==> config.mk <==
export PLATFORM = asap7
export DESIGN_NAME = hdr_cmd_fetch_flat
export DESIGN_NICKNAME = d
export VERILOG_FILES = /design/src/rtl/hdr_cmd_fetch_if.sv /design/src/rtl/hdr_cmd_fetch.sv /design/src/flat_wrapper.sv
export SDC_FILE = /design/constraint.sdc
export NUM_CORES = 1
export LEC_CHECK = 0
export BUFFER_PORTS_ARGS = -buffer_cell BUFx2_ASAP7_75t_R
export CAP_MARGIN = 20
export CORE_MARGIN = 1
export CORE_UTILIZATION = 60
export CORNER = WC
export DETAILED_ROUTE_END_ITERATION = 8
export PLACE_DENSITY = 0.84
export SYNTH_ARGS = -nofsm -noshare
export SYNTH_HDL_FRONTEND = slang
export SYNTH_SLANG_ARGS = --single-unit
==> constraint.sdc <==
# times in ps, capacitances in fF
create_clock -name i_sys_clk -period 790 [get_ports i_sys_clk]
set_input_delay 158 -clock i_sys_clk [delete_from_list [all_inputs] [get_ports i_sys_clk]]
set_output_delay 158 -clock i_sys_clk [all_outputs]
set_load 5 [all_outputs]
==> src/rtl/hdr_cmd_fetch_if.sv <==
// Handshake and regfile bus between the HDR command fetcher and its
// surroundings (i3c engine, HDR engine, register file).
interface hdr_cmd_fetch_if;
  logic        i_hdr_start;
  logic [7:0]  i_regf_rd_data;
  logic        i_ccc_done;
  logic        i_ddr_mode_done;
  logic        i_hdr_done;
  logic        o_regf_rd_en;
  logic [11:0] o_regf_addr;
  logic        o_hdr_en;
  logic        o_cp;
  logic        o_toc;
  logic [2:0]  o_mode;
  logic        o_fetch_done;
  logic        o_fetch_err;

  // Environment side: drives the engine/regfile inputs, observes the fetcher.
  modport master (
    output i_hdr_start, i_regf_rd_data, i_ccc_done, i_ddr_mode_done, i_hdr_done,
    input  o_regf_rd_en, o_regf_addr, o_hdr_en, o_cp, o_toc, o_mode,
           o_fetch_done, o_fetch_err
  );

  // Fetcher side.
  modport slave (
    input  i_hdr_start, i_regf_rd_data, i_ccc_done, i_ddr_mode_done, i_hdr_done,
    output o_regf_rd_en, o_regf_addr, o_hdr_en, o_cp, o_toc, o_mode,
           o_fetch_done, o_fetch_err
  );
endinterface

==> src/rtl/hdr_cmd_fetch.sv <==
// HDR command fetcher: reads a command count and a list of descriptor bytes
// from the register file, presents one descriptor at a time to the HDR engine,
// prefetches the next descriptor into a shadow register, and advances on each
// segment-done pulse until the engine reports the transaction complete.
module hdr_cmd_fetch #(
  parameter logic [11:0] CMD_BASE_ADDR = 12'd400,
  parameter int          MAX_CMDS      = 8
) (
  input logic            i_sys_clk,
  input logic            i_sys_rst_n,
  hdr_cmd_fetch_if.slave bus
);

  typedef enum logic [3:0] {
    IDLE, RD_CNT, WAIT_CNT, RD_DESC, WAIT_DESC, ACTIVE, PREFETCH, PF_WAIT, FINISH
  } state_t;

  state_t      r_state;
  logic [3:0]  r_count;
  logic [3:0]  r_index;
  logic [7:3]  r_shadow;
  logic        r_shadow_vld;
  logic        r_pending;
  logic        r_regf_rd_en;
  logic [11:0] r_regf_addr;
  logic        r_hdr_en;
  logic        r_cp;
  logic        r_toc;
  logic [2:0]  r_mode;
  logic        r_fetch_done;
  logic        r_fetch_err;

  logic w_seg_done;
  logic w_can_adv;
  logic w_more;
  logic w_next_last;
  logic w_cnt_bad;
  logic w_abort;

  assign w_seg_done  = bus.i_ccc_done | bus.i_ddr_mode_done;
  // Only a restart-terminated HDR-DDR descriptor hands over to a successor.
  assign w_can_adv   = !r_toc && (r_mode == 3'd6);
  // Descriptors remain beyond the current one (index < count-1).
  assign w_more      = ({1'b0, r_index} + 5'd1) < {1'b0, r_count};
  // The shadow descriptor (index+1) is the last one of the list.
  assign w_next_last = ({1'b0, r_index} + 5'd2) == {1'b0, r_count};
  assign w_cnt_bad   = (bus.i_regf_rd_data == 8'd0) ||
                       (int'(bus.i_regf_rd_data) > MAX_CMDS);
  // Engine completion wins over everything, including a same-cycle segment-done.
  assign w_abort     = bus.i_hdr_done &&
                       ((r_state == ACTIVE) || (r_state == PREFETCH) || (r_state == PF_WAIT));

  // Fetch sequencer with registered outputs.
  always_ff @(posedge i_sys_clk or negedge i_sys_rst_n) begin
    if (!i_sys_rst_n) begin
      r_state      <= IDLE;
      r_count      <= 4'd0;
      r_index      <= 4'd0;
      r_shadow     <= 5'd0;
      r_shadow_vld <= 1'b0;
      r_pending    <= 1'b0;
      r_regf_rd_en <= 1'b0;
      r_regf_addr  <= CMD_BASE_ADDR;
      r_hdr_en     <= 1'b0;
      r_cp         <= 1'b0;
      r_toc        <= 1'b0;
      r_mode       <= 3'd0;
      r_fetch_done <= 1'b0;
      r_fetch_err  <= 1'b0;
    end else begin
      r_regf_rd_en <= 1'b0;
      r_fetch_done <= 1'b0;
      r_fetch_err  <= 1'b0;
      if (w_abort) begin
        r_state      <= FINISH;
        r_fetch_done <= 1'b1;
        r_fetch_err  <= w_more;
        r_hdr_en     <= 1'b0;
        r_pending    <= 1'b0;
      end else begin
        case (r_state)
          IDLE: begin
            if (bus.i_hdr_start) begin
              r_state      <= RD_CNT;
              r_regf_rd_en <= 1'b1;
              r_regf_addr  <= CMD_BASE_ADDR;
              r_pending    <= 1'b0;
              r_shadow_vld <= 1'b0;
            end
          end
          RD_CNT: r_state <= WAIT_CNT;
          WAIT_CNT: begin
            r_count <= bus.i_regf_rd_data[3:0];
            if (w_cnt_bad) begin
              r_state      <= FINISH;
              r_fetch_done <= 1'b1;
              r_fetch_err  <= 1'b1;
            end else begin
              r_state      <= RD_DESC;
              r_index      <= 4'd0;
              r_regf_rd_en <= 1'b1;
              r_regf_addr  <= CMD_BASE_ADDR + 12'd1;
            end
          end
          RD_DESC: r_state <= WAIT_DESC;
          WAIT_DESC: begin
            r_cp     <= bus.i_regf_rd_data[7];
            r_toc    <= bus.i_regf_rd_data[6] | (r_count == 4'd1);
            r_mode   <= bus.i_regf_rd_data[5:3];
            r_hdr_en <= 1'b1;
            r_state  <= ACTIVE;
          end
          ACTIVE: begin
            if (w_can_adv && r_shadow_vld && (w_seg_done || r_pending)) begin
              r_cp         <= r_shadow[7];
              r_toc        <= r_shadow[6] | w_next_last;
              r_mode       <= r_shadow[5:3];
              r_index      <= r_index + 4'd1;
              r_shadow_vld <= 1'b0;
              r_pending    <= 1'b0;
            end else if (w_can_adv && !r_shadow_vld && w_more) begin
              r_state      <= PREFETCH;
              r_regf_rd_en <= 1'b1;
              r_regf_addr  <= CMD_BASE_ADDR + 12'd2 + {8'd0, r_index};
              r_pending    <= r_pending | w_seg_done;
            end
          end
          PREFETCH: begin
            r_state   <= PF_WAIT;
            r_pending <= r_pending | w_seg_done;
          end
          PF_WAIT: begin
            r_shadow     <= bus.i_regf_rd_data[7:3];
            r_shadow_vld <= 1'b1;
            r_pending    <= r_pending | w_seg_done;
            r_state      <= ACTIVE;
          end
          FINISH: begin
            r_hdr_en <= 1'b0;
            r_state  <= IDLE;
          end
          default: r_state <= IDLE;
        endcase
      end
    end
  end

  assign bus.o_regf_rd_en = r_regf_rd_en;
  assign bus.o_regf_addr  = r_regf_addr;
  assign bus.o_hdr_en     = r_hdr_en;
  assign bus.o_cp         = r_cp;
  assign bus.o_toc        = r_toc;
  assign bus.o_mode       = r_mode;
  assign bus.o_fetch_done = r_fetch_done;
  assign bus.o_fetch_err  = r_fetch_err;

endmodule

==> src/flat_wrapper.sv <==
// flat-port wrapper written by rule: the top's interface ports become plain ports
module hdr_cmd_fetch_flat 
#(
  parameter logic [11:0] CMD_BASE_ADDR = 12'd400,
  parameter int          MAX_CMDS      = 8
)
  (i_sys_clk, i_sys_rst_n, bus_i_hdr_start, bus_i_regf_rd_data, bus_i_ccc_done, bus_i_ddr_mode_done, bus_i_hdr_done, bus_o_regf_rd_en, bus_o_regf_addr, bus_o_hdr_en, bus_o_cp, bus_o_toc, bus_o_mode, bus_o_fetch_done, bus_o_fetch_err);
  hdr_cmd_fetch_if bus_i ();
  input logic i_sys_clk;
  input logic i_sys_rst_n;
  input wire logic [$bits(bus_i.i_hdr_start)-1:0] bus_i_hdr_start;
  input wire logic [$bits(bus_i.i_regf_rd_data)-1:0] bus_i_regf_rd_data;
  input wire logic [$bits(bus_i.i_ccc_done)-1:0] bus_i_ccc_done;
  input wire logic [$bits(bus_i.i_ddr_mode_done)-1:0] bus_i_ddr_mode_done;
  input wire logic [$bits(bus_i.i_hdr_done)-1:0] bus_i_hdr_done;
  output wire logic [$bits(bus_i.o_regf_rd_en)-1:0] bus_o_regf_rd_en;
  output wire logic [$bits(bus_i.o_regf_addr)-1:0] bus_o_regf_addr;
  output wire logic [$bits(bus_i.o_hdr_en)-1:0] bus_o_hdr_en;
  output wire logic [$bits(bus_i.o_cp)-1:0] bus_o_cp;
  output wire logic [$bits(bus_i.o_toc)-1:0] bus_o_toc;
  output wire logic [$bits(bus_i.o_mode)-1:0] bus_o_mode;
  output wire logic [$bits(bus_i.o_fetch_done)-1:0] bus_o_fetch_done;
  output wire logic [$bits(bus_i.o_fetch_err)-1:0] bus_o_fetch_err;
  assign bus_i.i_hdr_start = bus_i_hdr_start;
  assign bus_i.i_regf_rd_data = bus_i_regf_rd_data;
  assign bus_i.i_ccc_done = bus_i_ccc_done;
  assign bus_i.i_ddr_mode_done = bus_i_ddr_mode_done;
  assign bus_i.i_hdr_done = bus_i_hdr_done;
  assign bus_o_regf_rd_en = bus_i.o_regf_rd_en;
  assign bus_o_regf_addr = bus_i.o_regf_addr;
  assign bus_o_hdr_en = bus_i.o_hdr_en;
  assign bus_o_cp = bus_i.o_cp;
  assign bus_o_toc = bus_i.o_toc;
  assign bus_o_mode = bus_i.o_mode;
  assign bus_o_fetch_done = bus_i.o_fetch_done;
  assign bus_o_fetch_err = bus_i.o_fetch_err;
  hdr_cmd_fetch #(.CMD_BASE_ADDR(CMD_BASE_ADDR), .MAX_CMDS(MAX_CMDS)) u_core (.i_sys_clk(i_sys_clk), .i_sys_rst_n(i_sys_rst_n), .bus(bus_i));
endmodule
==> run metrics, run 1 <==
post-CTS setup buffer count=0; Slowest-stage cell, CP=DFFASRHQNx1; WP data required=approximately 840 ps; FFs w/ async S/R, synth=100%; Core Area=just over 50 um^2; flop2flop setup slack=approximately 220 ps; DR DRC count=0; yosys warns=1; footprint of the multi-input gates=~16 um^2; worst path cell trace=INVx2 -> AND4x1 -> OAI21x1 -> AND5x1 -> OA211x2 -> AOI21x1; final worst path period share=between 70 and 80%; CP Max Fanout=16; Nets=about 300; Worst-Skew Late Latency=around 76 ps; FF-to-FF End=u_core.bus.o_mode[0]; Synth cell types=41; CP endpoint kind=register; unrepaired setup endpoints after global routing=false; total grt overflow=0; routability congestion estimate=between 0.5 and 0.6; skew final=7.27 ps; crit path to=u_core.bus.o_mode[0]; CTS tree=built; Cell Area, Synth=between 30 and 40 um^2; slowest stage delay, CP=148 ps; n_diodes=0; count of input and output buffers=28; proportion of layout cells with a drive suffix above 1=just under 30%; Finish-stage setup viols=0; Die Span Y=9.31 um; Final TNS setup=0 ps; CTS resizes=0; Reg clk slew, reported paths=around 48 ps; final wirelength=approximately 560 um; Worst EP arrival=approximately 620 ps; H-tree level count=2; Via density=between 6 and 7; Pre-antenna DRT Iters=3; Setup crit start kind=register; sequential cell area fraction in the yosys report=roughly 40%; status=finished, final reports clean; die area=86.7 um^2; Max Cap Viol=0; peak supply drop=approximately 1.5 mV; routed wire length per instance=between 1.5 and 2 um; Leak Pwr=327 nW; hold bufs inserted after CTS=0; Synth Flop Type=DFFASRHQNx1; CTS sink cnt=34; global-route wire length before repair=957 um; Worst-Margin Slew=between 200 and 250 ps; total CTS buffers=5; Worst setup startpoint=u_core.r_state[2]; HPWL after detailed placement=about 440 um; mean post-synth cell area=0.136 um^2; num ports=35; Worst Hold Class=reg2reg; Slew HR=between 30% and 40%; Synth-to-Final Area Change=12.4%; row cnt=26; pin count of the biggest net entering global routing=35; via count=roughly 2200; pwr/cell area=6450 mW/mm^2; # fillers=between 200 and 300; Starting Density=63.1%; FF/Latch Area=12.9 um^2; cells on worst reg2reg path=6; Power, Total=0.000233 W; Mapped Cells=235; GRT Util Overall=~8.4%; Post-DRT Antenna Nets=0; Reg-to-Reg Start=u_core.r_state[2]; Root Buffer=BUFx2; Die Wd=around 9.3 um; vias in the first global route=~2100; Max Clk Rate=between 1500 and 2000 MHz; clk buf depth=2; WS Path Type=reg2reg; Final Hold Fails=0; #FFs+latches synth=34; 1st-iter DRT viols=58; max-slew violation count=0; minimum clock period=between 500 and 600 ps
==> where the power goes <==
group	switching [W]	internal [W]	total, W
registers	0.0000235	0.0000611	0.0000847
logic	0.0000660	0.0000602	0.000126
clock network	0.0000126	0.00000881	0.0000215
total	0.000102	0.000130	0.000233
==> metal layers <==
metal	vias up	routed length, um	global-route usage, %
M7	-	0	0
M2	1193	203	19.9
M4	15	71	2.72
M6	0	0	0
M1	874	-	-
M5	0	11	2.15
M3	147	275	16.5
==> cells in the mapped netlist, types with 2 or more instances <==
library cell / count / area [um^2]
AND2x2: 3 / 0.262
AND3x1: 11 / 0.962
AND4x1: 5 / 0.510
AND5x1: 3 / 0.350
AO21x1: 9 / 0.787
AO21x2: 2 / 0.204
AO221x1: 4 / 0.583
AO221x2: 3 / 0.481
AOI211x1: 3 / 0.525
AOI21x1: 7 / 0.816
BUFx2: 11 / 0.802
BUFx3: 6 / 0.525
BUFx4f: 2 / 0.233
BUFx6f: 2 / 0.292
DFFASRHQNx1: 34 / 12.9
INVx1: 29 / 1.27
INVx2: 3 / 0.175
NAND2x1: 21 / 1.84
NOR2x1: 7 / 0.612
NOR3x1: 2 / 0.321
OA211x2: 8 / 0.933
OA21x2: 14 / 1.43
OAI21x1: 5 / 0.583
OR2x2: 3 / 0.262
OR3x1: 11 / 0.962
OR4x1: 6 / 0.612
OR5x1: 3 / 0.350
XNOR2x2: 4 / 0.642
XOR2x2: 2 / 0.321
==> layout make-up <==
| class | count | area share (%) |
|---|---|---|
| Multi-Input combinational cell | 146 | 43.8 |
| Sequential cell | 34 | 35.8 |
| Timing Repair Buffer | 28 | 5.66 |
| Tie cell | 40 | 4.85 |
| Tap cell | 52 | 4.21 |
| Inverter | 32 | 4.00 |
| Clock buffer | 6 | 1.50 |
| Clock inverter | 1 | 0.202 |
==> worst min path at each step <==
stage	cells after the start	slack, ps	startpoint	endpoint
after floorplan	1	78	u_core.bus.o_regf_addr[4]	u_core.bus.o_regf_addr[4]
after global placement	1	82	u_core.bus.o_regf_addr[4]	u_core.bus.o_regf_addr[4]
after detailed placement	1	83	u_core.bus.o_regf_addr[4]	u_core.bus.o_regf_addr[4]
after CTS	1	82	u_core.bus.o_regf_addr[4]	u_core.bus.o_regf_addr[4]
after global routing	1	86	u_core.bus.o_regf_addr[4]	u_core.bus.o_regf_addr[4]
final	1	81	u_core.bus.o_regf_addr[4]	u_core.bus.o_regf_addr[4]
==> metrics by stage <==
step	instances	area, um^2	hold WS [ps]	util, %	setup WS, ps
2_1_floorplan	273	33.7	78.1	-	300
3_5_place_dp	332	35.4	83.0	69.7	232
3_3_place_gp	332	35.4	82.1	69.7	243
4_1_cts	339	36.0	82.2	71.0	230
6_report	339	36.0	80.7	71.0	223
5_1_grt	339	36.0	86.0	71.0	208
==> worst max-delay path: cells and delay by family, from the launching register on <==
| kind | cells | cell delay [ps] |
|---|---|---|
| compound gates | 3 | 137 |
| simple gates | 2 | 206 |
| flops | 1 | 148 |
| buf+inv | 1 | 51 |
==> registers in the layout (all words and copies together), names as in the netlist <==
name	cells
u_core.r_count	4
u_core.bus.o_regf_addr	6
u_core.bus.o_toc	1
u_core.bus.o_cp	1
u_core.r_state	4
u_core.r_shadow	5
u_core.r_index	4
u_core.bus.o_fetch_done	1
u_core.bus.o_mode	3
u_core.r_shadow_vld	1
u_core.bus.o_hdr_en	1
u_core.bus.o_regf_rd_en	1
u_core.r_pending	1
u_core.bus.o_fetch_err	1
==> cells in the final DEF (no fill, tap or decap), types with 3 or more instances in the layout <==
master,Yosys,final
AO221x1,4,4
OA211x2,8,8
AND4x1,5,5
NOR2x1,7,7
OAI21x1,5,5
AND2x2,3,3
OR2x2,3,3
AND5x1,3,3
TIELOx1,1,4
BUFx2,11,33
AO21x1,9,9
OR4x1,6,6
TIEHIx1,1,36
INVx2,3,3
OR5x1,3,3
DFFASRHQNx1,34,34
AOI211x1,3,3
OR3x1,11,11
AOI21x1,7,7
NAND2x1,21,21
AND3x1,11,11
XNOR2x2,4,4
AO221x2,3,3
OA21x2,14,14
INVx1,29,29
==> logic make-up after synthesis <==
kind of cell           share of synthesized area (%)
other                                          0.273
AND/OR/NAND/NOR                                 23.6
flip-flops                                      40.2
buffers and inverters                           10.3
AO/OA/AOI/OAI                                   22.7
XOR/XNOR                                        3.00
(Power assumes the default switching activity.)
==> inputs of run 2 (changes only) <==
--- a/config.mk
+++ b/config.mk
@@ -8,10 +8,10 @@
 export BUFFER_PORTS_ARGS = -buffer_cell BUFx2_ASAP7_75t_R
 export CAP_MARGIN = 20
 export CORE_MARGIN = 1
-export CORE_UTILIZATION = 60
+export CORE_UTILIZATION = 52
 export CORNER = WC
 export DETAILED_ROUTE_END_ITERATION = 8
-export PLACE_DENSITY = 0.84
+export PLACE_DENSITY = 0.78
 export SYNTH_ARGS = -nofsm -noshare
 export SYNTH_HDL_FRONTEND = slang
 export SYNTH_SLANG_ARGS = --single-unit
==> constraint.sdc (replaced) <==
# times in ps, capacitances in fF
create_clock -name i_sys_clk -period 510 [get_ports i_sys_clk]
set_input_delay 102 -clock i_sys_clk [delete_from_list [all_inputs] [get_ports i_sys_clk]]
set_output_delay 102 -clock i_sys_clk [all_outputs]
set_load 5 [all_outputs]
==> run 2 against run 1 <==
Against the previous run:
- utilization shrank 6.7 points
- hold slack lost 36 ps
- largest cell class unchanged
- first-iteration DRC count grew 29%
- final cell count grew 7.1%
- power grew 65%
- routed wire length grew 11%
- sequential cell count is the same
- critical path depth is the same
- die area grew 12%
- via count grew 6.8%
- clock skew grew 2.1 ps
==> run metrics, run 2 (synthesized netlist as in run 1, its figures left out) <==
pin count of the biggest net entering global routing=27 (-23%); H-tree level count=2 (unchanged); Synth-to-Final Area Change=17.7%; status=finished, final reports clean; Reg clk slew, reported paths=50 ps (+2 ps); Sequential Power Share=31.7% (-4.7 points); unrepaired setup endpoints after global routing=false; skew final=9.42 ps (+2.15 ps); die area=97.1 um^2 (+12%); 1st-iter DRT viols=75 (+29%); Final TNS setup=0 ps (unchanged); routing usage on M3=16.0% (-0.54 points); routed wire length per instance=1.71 um (+3.5%); Worst Hold Class=in2async; Finish-stage setup viols=0 (unchanged); Int Power=0.000218 W (+68%); count of input and output buffers=28 (unchanged); logic gate share of total power=57.6% (+3.2 points); peak supply drop=1.98 mV (+31%); Starting Density=54.5% (-8.6 points); via count=2381 (+6.8%); final worst path period share=96.1% (+24 points); Power, Total=0.000383 W (+65%); vias in the first global route=2193 (+5.0%); DR DRC count=0 (unchanged); GRT Util Overall=7.99% (-0.46 points); global-route wire length before repair=1.01 mm (+5.6%); WP data required=558 ps (-284 ps); Worst EP arrival=538 ps (-82 ps); total CTS buffers=5 (unchanged); most common library cell in the layout ignoring fill and taps=BUFx2; Core Area=58.8 um^2 (+16%); Post-Layout Cell Count=363 (+7.1%); total grt overflow=0 (unchanged); final wirelength=622 um (+11%); Slew HR=43.7% (+12 points); Leak Pwr=354 nW (+8.5%); grt M2 use=18.3% (-1.5 points); Worst-Margin Slew=180 ps (-38.2 ps); Setup crit start kind=register; M4 usage=2.75% (+0.027 points); CP Max Fanout=6 (-10); proportion of layout cells with a drive suffix above 1=33.9% (+4.6 points); post-route cell area=37.7 um^2 (+4.7%); num ports=35 (unchanged); Max Clk Rate=2040 MHz (+16%); placed cell count=355 (+6.9%); HPWL after detailed placement=493 um (+13%); Sw Ratio=42.8% (-1.1 points); minimum clock period=490 ps (-77.1 ps); Max Cap Viol=0 (unchanged); clk buf depth=2 (unchanged); routability congestion estimate=0.528 (-2.2%); CP endpoint kind=register; final core utilization=64.2% (-6.7 points); grt peak-use layer=M2; Post-DRT Antenna Nets=0 (unchanged); CTS tree=built; WS Path Type=reg2reg; pwr/cell area=10100 mW/mm^2 (+57%); max reg flops=6 (unchanged); Die Wd=9.85 um (+5.8%); Pre-antenna DRT Iters=5 (+2); Die Span Y=9.85 um (+5.8%); Via density=6.56 (-0.24%); n_diodes=0 (unchanged); post-CTS setup buffer count=0 (unchanged); Root Buffer=BUFx2; max-slew violation count=0 (unchanged); Nets=320 (+6.3%); Placed Area=36.9 um^2 (+4.2%); Final Hold Fails=0 (unchanged); NetSw=0.000164 W (+60%); CTS resizes=0 (unchanged); CTS sink cnt=34 (unchanged); hold bufs inserted after CTS=0 (unchanged); row cnt=28 (+7.7%); Worst-Skew Late Latency=78 ps (+3 ps); most frequent cells in the layout=BUFx2, TIEHIx1, DFFASRHQNx1; clock share of power=10.7% (+1.5 points)
## run 2: changes by cell type in the layout (fill, tap and decap cells not counted), sizes merged
| cell | change |
|---|---|
| BUF | +21 |
| INV | -1 |
## run 2: worst paths after layout
| path | from | endpoint | slack, ps | cells past startpoint |
|---|---|---|---|---|
| setup / recovery | u_core.r_count[1] | u_core.bus.o_regf_addr[1] | 20 | 6 |
| min in group i_sys_clk | bus_i_regf_rd_data[0] | u_core.r_count[0] | 51 | 2 |
| hold / removal | i_sys_rst_n | u_core.r_count[2] | 44 | 1 |
| hold reg to reg | u_core.bus.o_regf_addr[4] | u_core.bus.o_regf_addr[4] | 84 | 1 |
| max in group asynchronous | i_sys_rst_n | u_core.bus.o_fetch_err | 329 | 2 |
| setup reg to reg | u_core.r_count[1] | u_core.bus.o_regf_addr[1] | 20 | 6 |
## run 2: layer usage
layer / wire length [um] / vias to the layer above
M1: - / 913
M2: 234 / 1291
M3: 307 / 155
M4: 66 / 22
M5: 13 / 0
M6: 0 / 0
M7: 0 / -
## run 2: worst max-delay path, stage by stage (launching register included)
cell         delay, ps
DFFASRHQNx1        124
OA211x2             75
OR3x1               47
OA211x2             66
AOI21x1             26
AND5x1              71
AO221x2             50
## run 2: cell type report
| class | instances | area [um^2] |
|---|---|---|
| fill | 356 | 21.0 |
| sequential | 34 | 12.9 |
| timing repair buffer | 47 | 3.43 |
| clock buffer | 8 | 0.816 |
| tie | 40 | 1.75 |
| inverter | 32 | 1.44 |
| multi-input combinational | 146 | 15.8 |
| tap | 56 | 1.63 |
## run 2: metrics by stage
step	hold slack, ps	setup slack (ps)
finish	44.3	19.8
global route	44.1	8.63
CTS	46.7	23.4
detailed placement	86.1	32.8
global placement	83.9	36.2
floorplan	59.2	54.3
## run 2: power groups by stage
| stage | Sequential, W | Combinational, W | Clock (W) |
|---|---|---|---|
| after global placement | 0.000122 | 0.000217 | 0 |
| after detailed placement | 0.000123 | 0.000219 | 0 |
| final | 0.000121 | 0.000221 | 0.0000409 |
| after CTS | 0.000121 | 0.000220 | 0.0000412 |
| after floorplan | 0.000113 | 0.000197 | 0 |
| after global routing | 0.000123 | 0.000231 | 0.0000431 |
==> inputs of run 3 (changes only) <==
--- a/config.mk
+++ b/config.mk
@@ -10,8 +10,10 @@
 export CORE_MARGIN = 1
 export CORE_UTILIZATION = 52
 export CORNER = WC
+export CTS_CLUSTER_DIAMETER = 5
 export DETAILED_ROUTE_END_ITERATION = 8
-export PLACE_DENSITY = 0.78
+export PLACE_DENSITY_LB_ADDON = 0.25
+export RECOVER_POWER = 50
 export SYNTH_ARGS = -nofsm -noshare
 export SYNTH_HDL_FRONTEND = slang
 export SYNTH_SLANG_ARGS = --single-unit
==> run 3 against run 2 <==
Against the previous run:
- clock skew shrank 1.0 ps
- critical path depth grew 1
- non-clock buffer count shrank 2
- clock power shrank 23%
- final area shrank 1.1%
- global-route usage shrank 0.21 points
- largest power group unchanged
==> run metrics, run 3 (synthesized netlist as in run 1, its figures left out) <==
pwr/cell area=9950 mW/mm^2 (-1.8%); most frequent cells in the layout=BUFx2, TIEHIx1, DFFASRHQNx1; HPWL after detailed placement=473 um (-4.0%); Reg clk slew, reported paths=47 ps (-3 ps); Worst-Margin Slew=184 ps (+3.94 ps); # fillers=329 (-7.6%); CTS resizes=0 (unchanged); Final TNS setup=0 ps (unchanged); Root Buffer=BUFx2; most common library cell in the layout ignoring fill and taps=BUFx2; slowest stage delay, CP=140 ps (+16 ps); Synth-to-Final Area Change=16.4%; H-tree level count=2 (unchanged); die area=97.1 um^2 (unchanged); unrepaired setup endpoints after global routing=false; Slew HR=42.4% (-1.2 points); Core Area=58.8 um^2 (unchanged); skew final=8.42 ps (-1.00 ps); CTS tree=built; Worst path most repeated cell=AO21x2; via count=2387 (+0.25%); CTS sink cnt=34 (unchanged); WS Path Type=reg2reg; max reg flops=6 (unchanged); cells on worst reg2reg path=7 (+1); DR DRC count=0 (unchanged); Via density=6.65 (+1.4%); peak supply drop=1.89 mV (-4.5%); num ports=35 (unchanged); global-route wire length before repair=974 um (-3.7%); proportion of layout cells with a drive suffix above 1=33.0% (-0.87 points); Reg-to-Reg Start=u_core.r_index[1]; Worst-Skew Late Latency=76 ps (-2 ps); minimum clock period=490 ps (+0.176 ps); Starting Density=54.5% (unchanged); FF-to-FF End=u_core.bus.o_regf_addr[5]; Leak Pwr=347 nW (-2.0%); CP Max Fanout=8 (+2); Setup crit start kind=register; status=finished, final reports clean; routability congestion estimate=0.541 (+2.4%); flop2flop setup slack=20 ps (about the same); Nets=318 (-0.63%); WP data required=559 ps (about the same); Max Cap Viol=0 (unchanged); Worst EP arrival=539 ps (about the same); Die Wd=9.85 um (unchanged); n_diodes=0 (unchanged); max-slew violation count=0 (unchanged); Finish-stage setup viols=0 (unchanged); Max Clk Rate=2040 MHz (about the same); worst path cell trace=BUFx2 -> OR3x1 -> NAND2x1 -> AO21x1 -> AO21x2 -> AO21x2 -> AND2x4; count of input and output buffers=28 (unchanged); routed wire length per instance=1.69 um (-1.3%); row cnt=28 (unchanged); vias in the first global route=2146 (-2.1%); Die Span Y=9.85 um (unchanged); CP endpoint kind=register; Final Hold Fails=0 (unchanged); Slowest-stage cell, CP=DFFASRHQNx1; total grt overflow=0 (unchanged); post-CTS setup buffer count=0 (unchanged); Worst Hold Class=in2async; total CTS buffers=5 (unchanged); Post-DRT Antenna Nets=0 (unchanged); Power, Total=0.000371 W (-2.9%); pin count of the biggest net entering global routing=28 (+3.7%); GRT Util Overall=7.78% (-0.21 points); hold bufs inserted after CTS=0 (unchanged); clk buf depth=2 (unchanged); final wirelength=607 um (-2.4%); final worst path period share=96.1% (about the same); 1st-iter DRT viols=51 (-32%); Pre-antenna DRT Iters=4 (-1)
==> run 3: cell type report <==
| type | instances | area (um^2) | area share, % |
|---|---|---|---|
| Sequential cell | 34 | 12.9 | 34.5 |
| Clock buffer | 6 | 0.539 | 1.45 |
| Multi-Input combinational cell | 146 | 15.8 | 42.3 |
| Tie cell | 40 | 1.75 | 4.69 |
| Inverter | 32 | 1.44 | 3.87 |
| Tap cell | 56 | 1.63 | 4.38 |
| Timing Repair Buffer | 45 | 3.28 | 8.79 |
==> run 3: metrics by stage <==
step	utilization, %	instances	cell area, um^2	hold slack [ps]	setup WS (ps)
6_report	63.5	359	37.3	49.7	19.7
3_5_place_dp	62.6	353	36.8	81.8	33.6
4_1_cts	63.5	359	37.3	49.5	24.6
2_1_floorplan	-	273	33.7	59.2	54.3
3_3_place_gp	62.6	353	36.8	83.3	35.0
5_1_grt	63.5	359	37.3	48.0	9.16
==> run 3: how the worst max path moves through the flow <==
| stage | depth (start not counted) | slack, ps | start | endpoint |
|---|---|---|---|---|
| 6_report | 7 | 20 | u_core.r_index[1] | u_core.bus.o_regf_addr[5] |
| 2_1_floorplan | 7 | 54 | u_core.r_index[2] | u_core.bus.o_regf_addr[1] |
| 5_1_grt | 7 | 9 | u_core.r_index[1] | u_core.bus.o_regf_addr[5] |
| 4_1_cts | 7 | 25 | u_core.r_index[1] | u_core.bus.o_regf_addr[5] |
| 3_5_place_dp | 6 | 34 | u_core.r_index[1] | u_core.bus.o_regf_addr[1] |
| 3_3_place_gp | 6 | 35 | u_core.r_index[1] | u_core.bus.o_regf_addr[1] |
==> run 3: where the power goes <==
part | internal (W) | switching (W)
sequential | 0.0000946 | 0.0000273
combinational | 0.000102 | 0.000115
clock | 0.0000130 | 0.0000186
total | 0.000210 | 0.000161
==> run 3: worst max-delay path: cells and delay by family (launching register included) <==
family / cells / cell delay, ps
buf+inv: 1 / 59
simple gates: 3 / 112
flops: 1 / 140
compound gates: 3 / 150
==> run 3: layer usage <==
layer	vias up	wire, um	track usage [%]
M7	-	0	0
M6	0	0	0
M5	0	13	1.86
M4	19	74	3.00
M3	173	295	15.3
M2	1288	224	17.7
M1	907	-	-
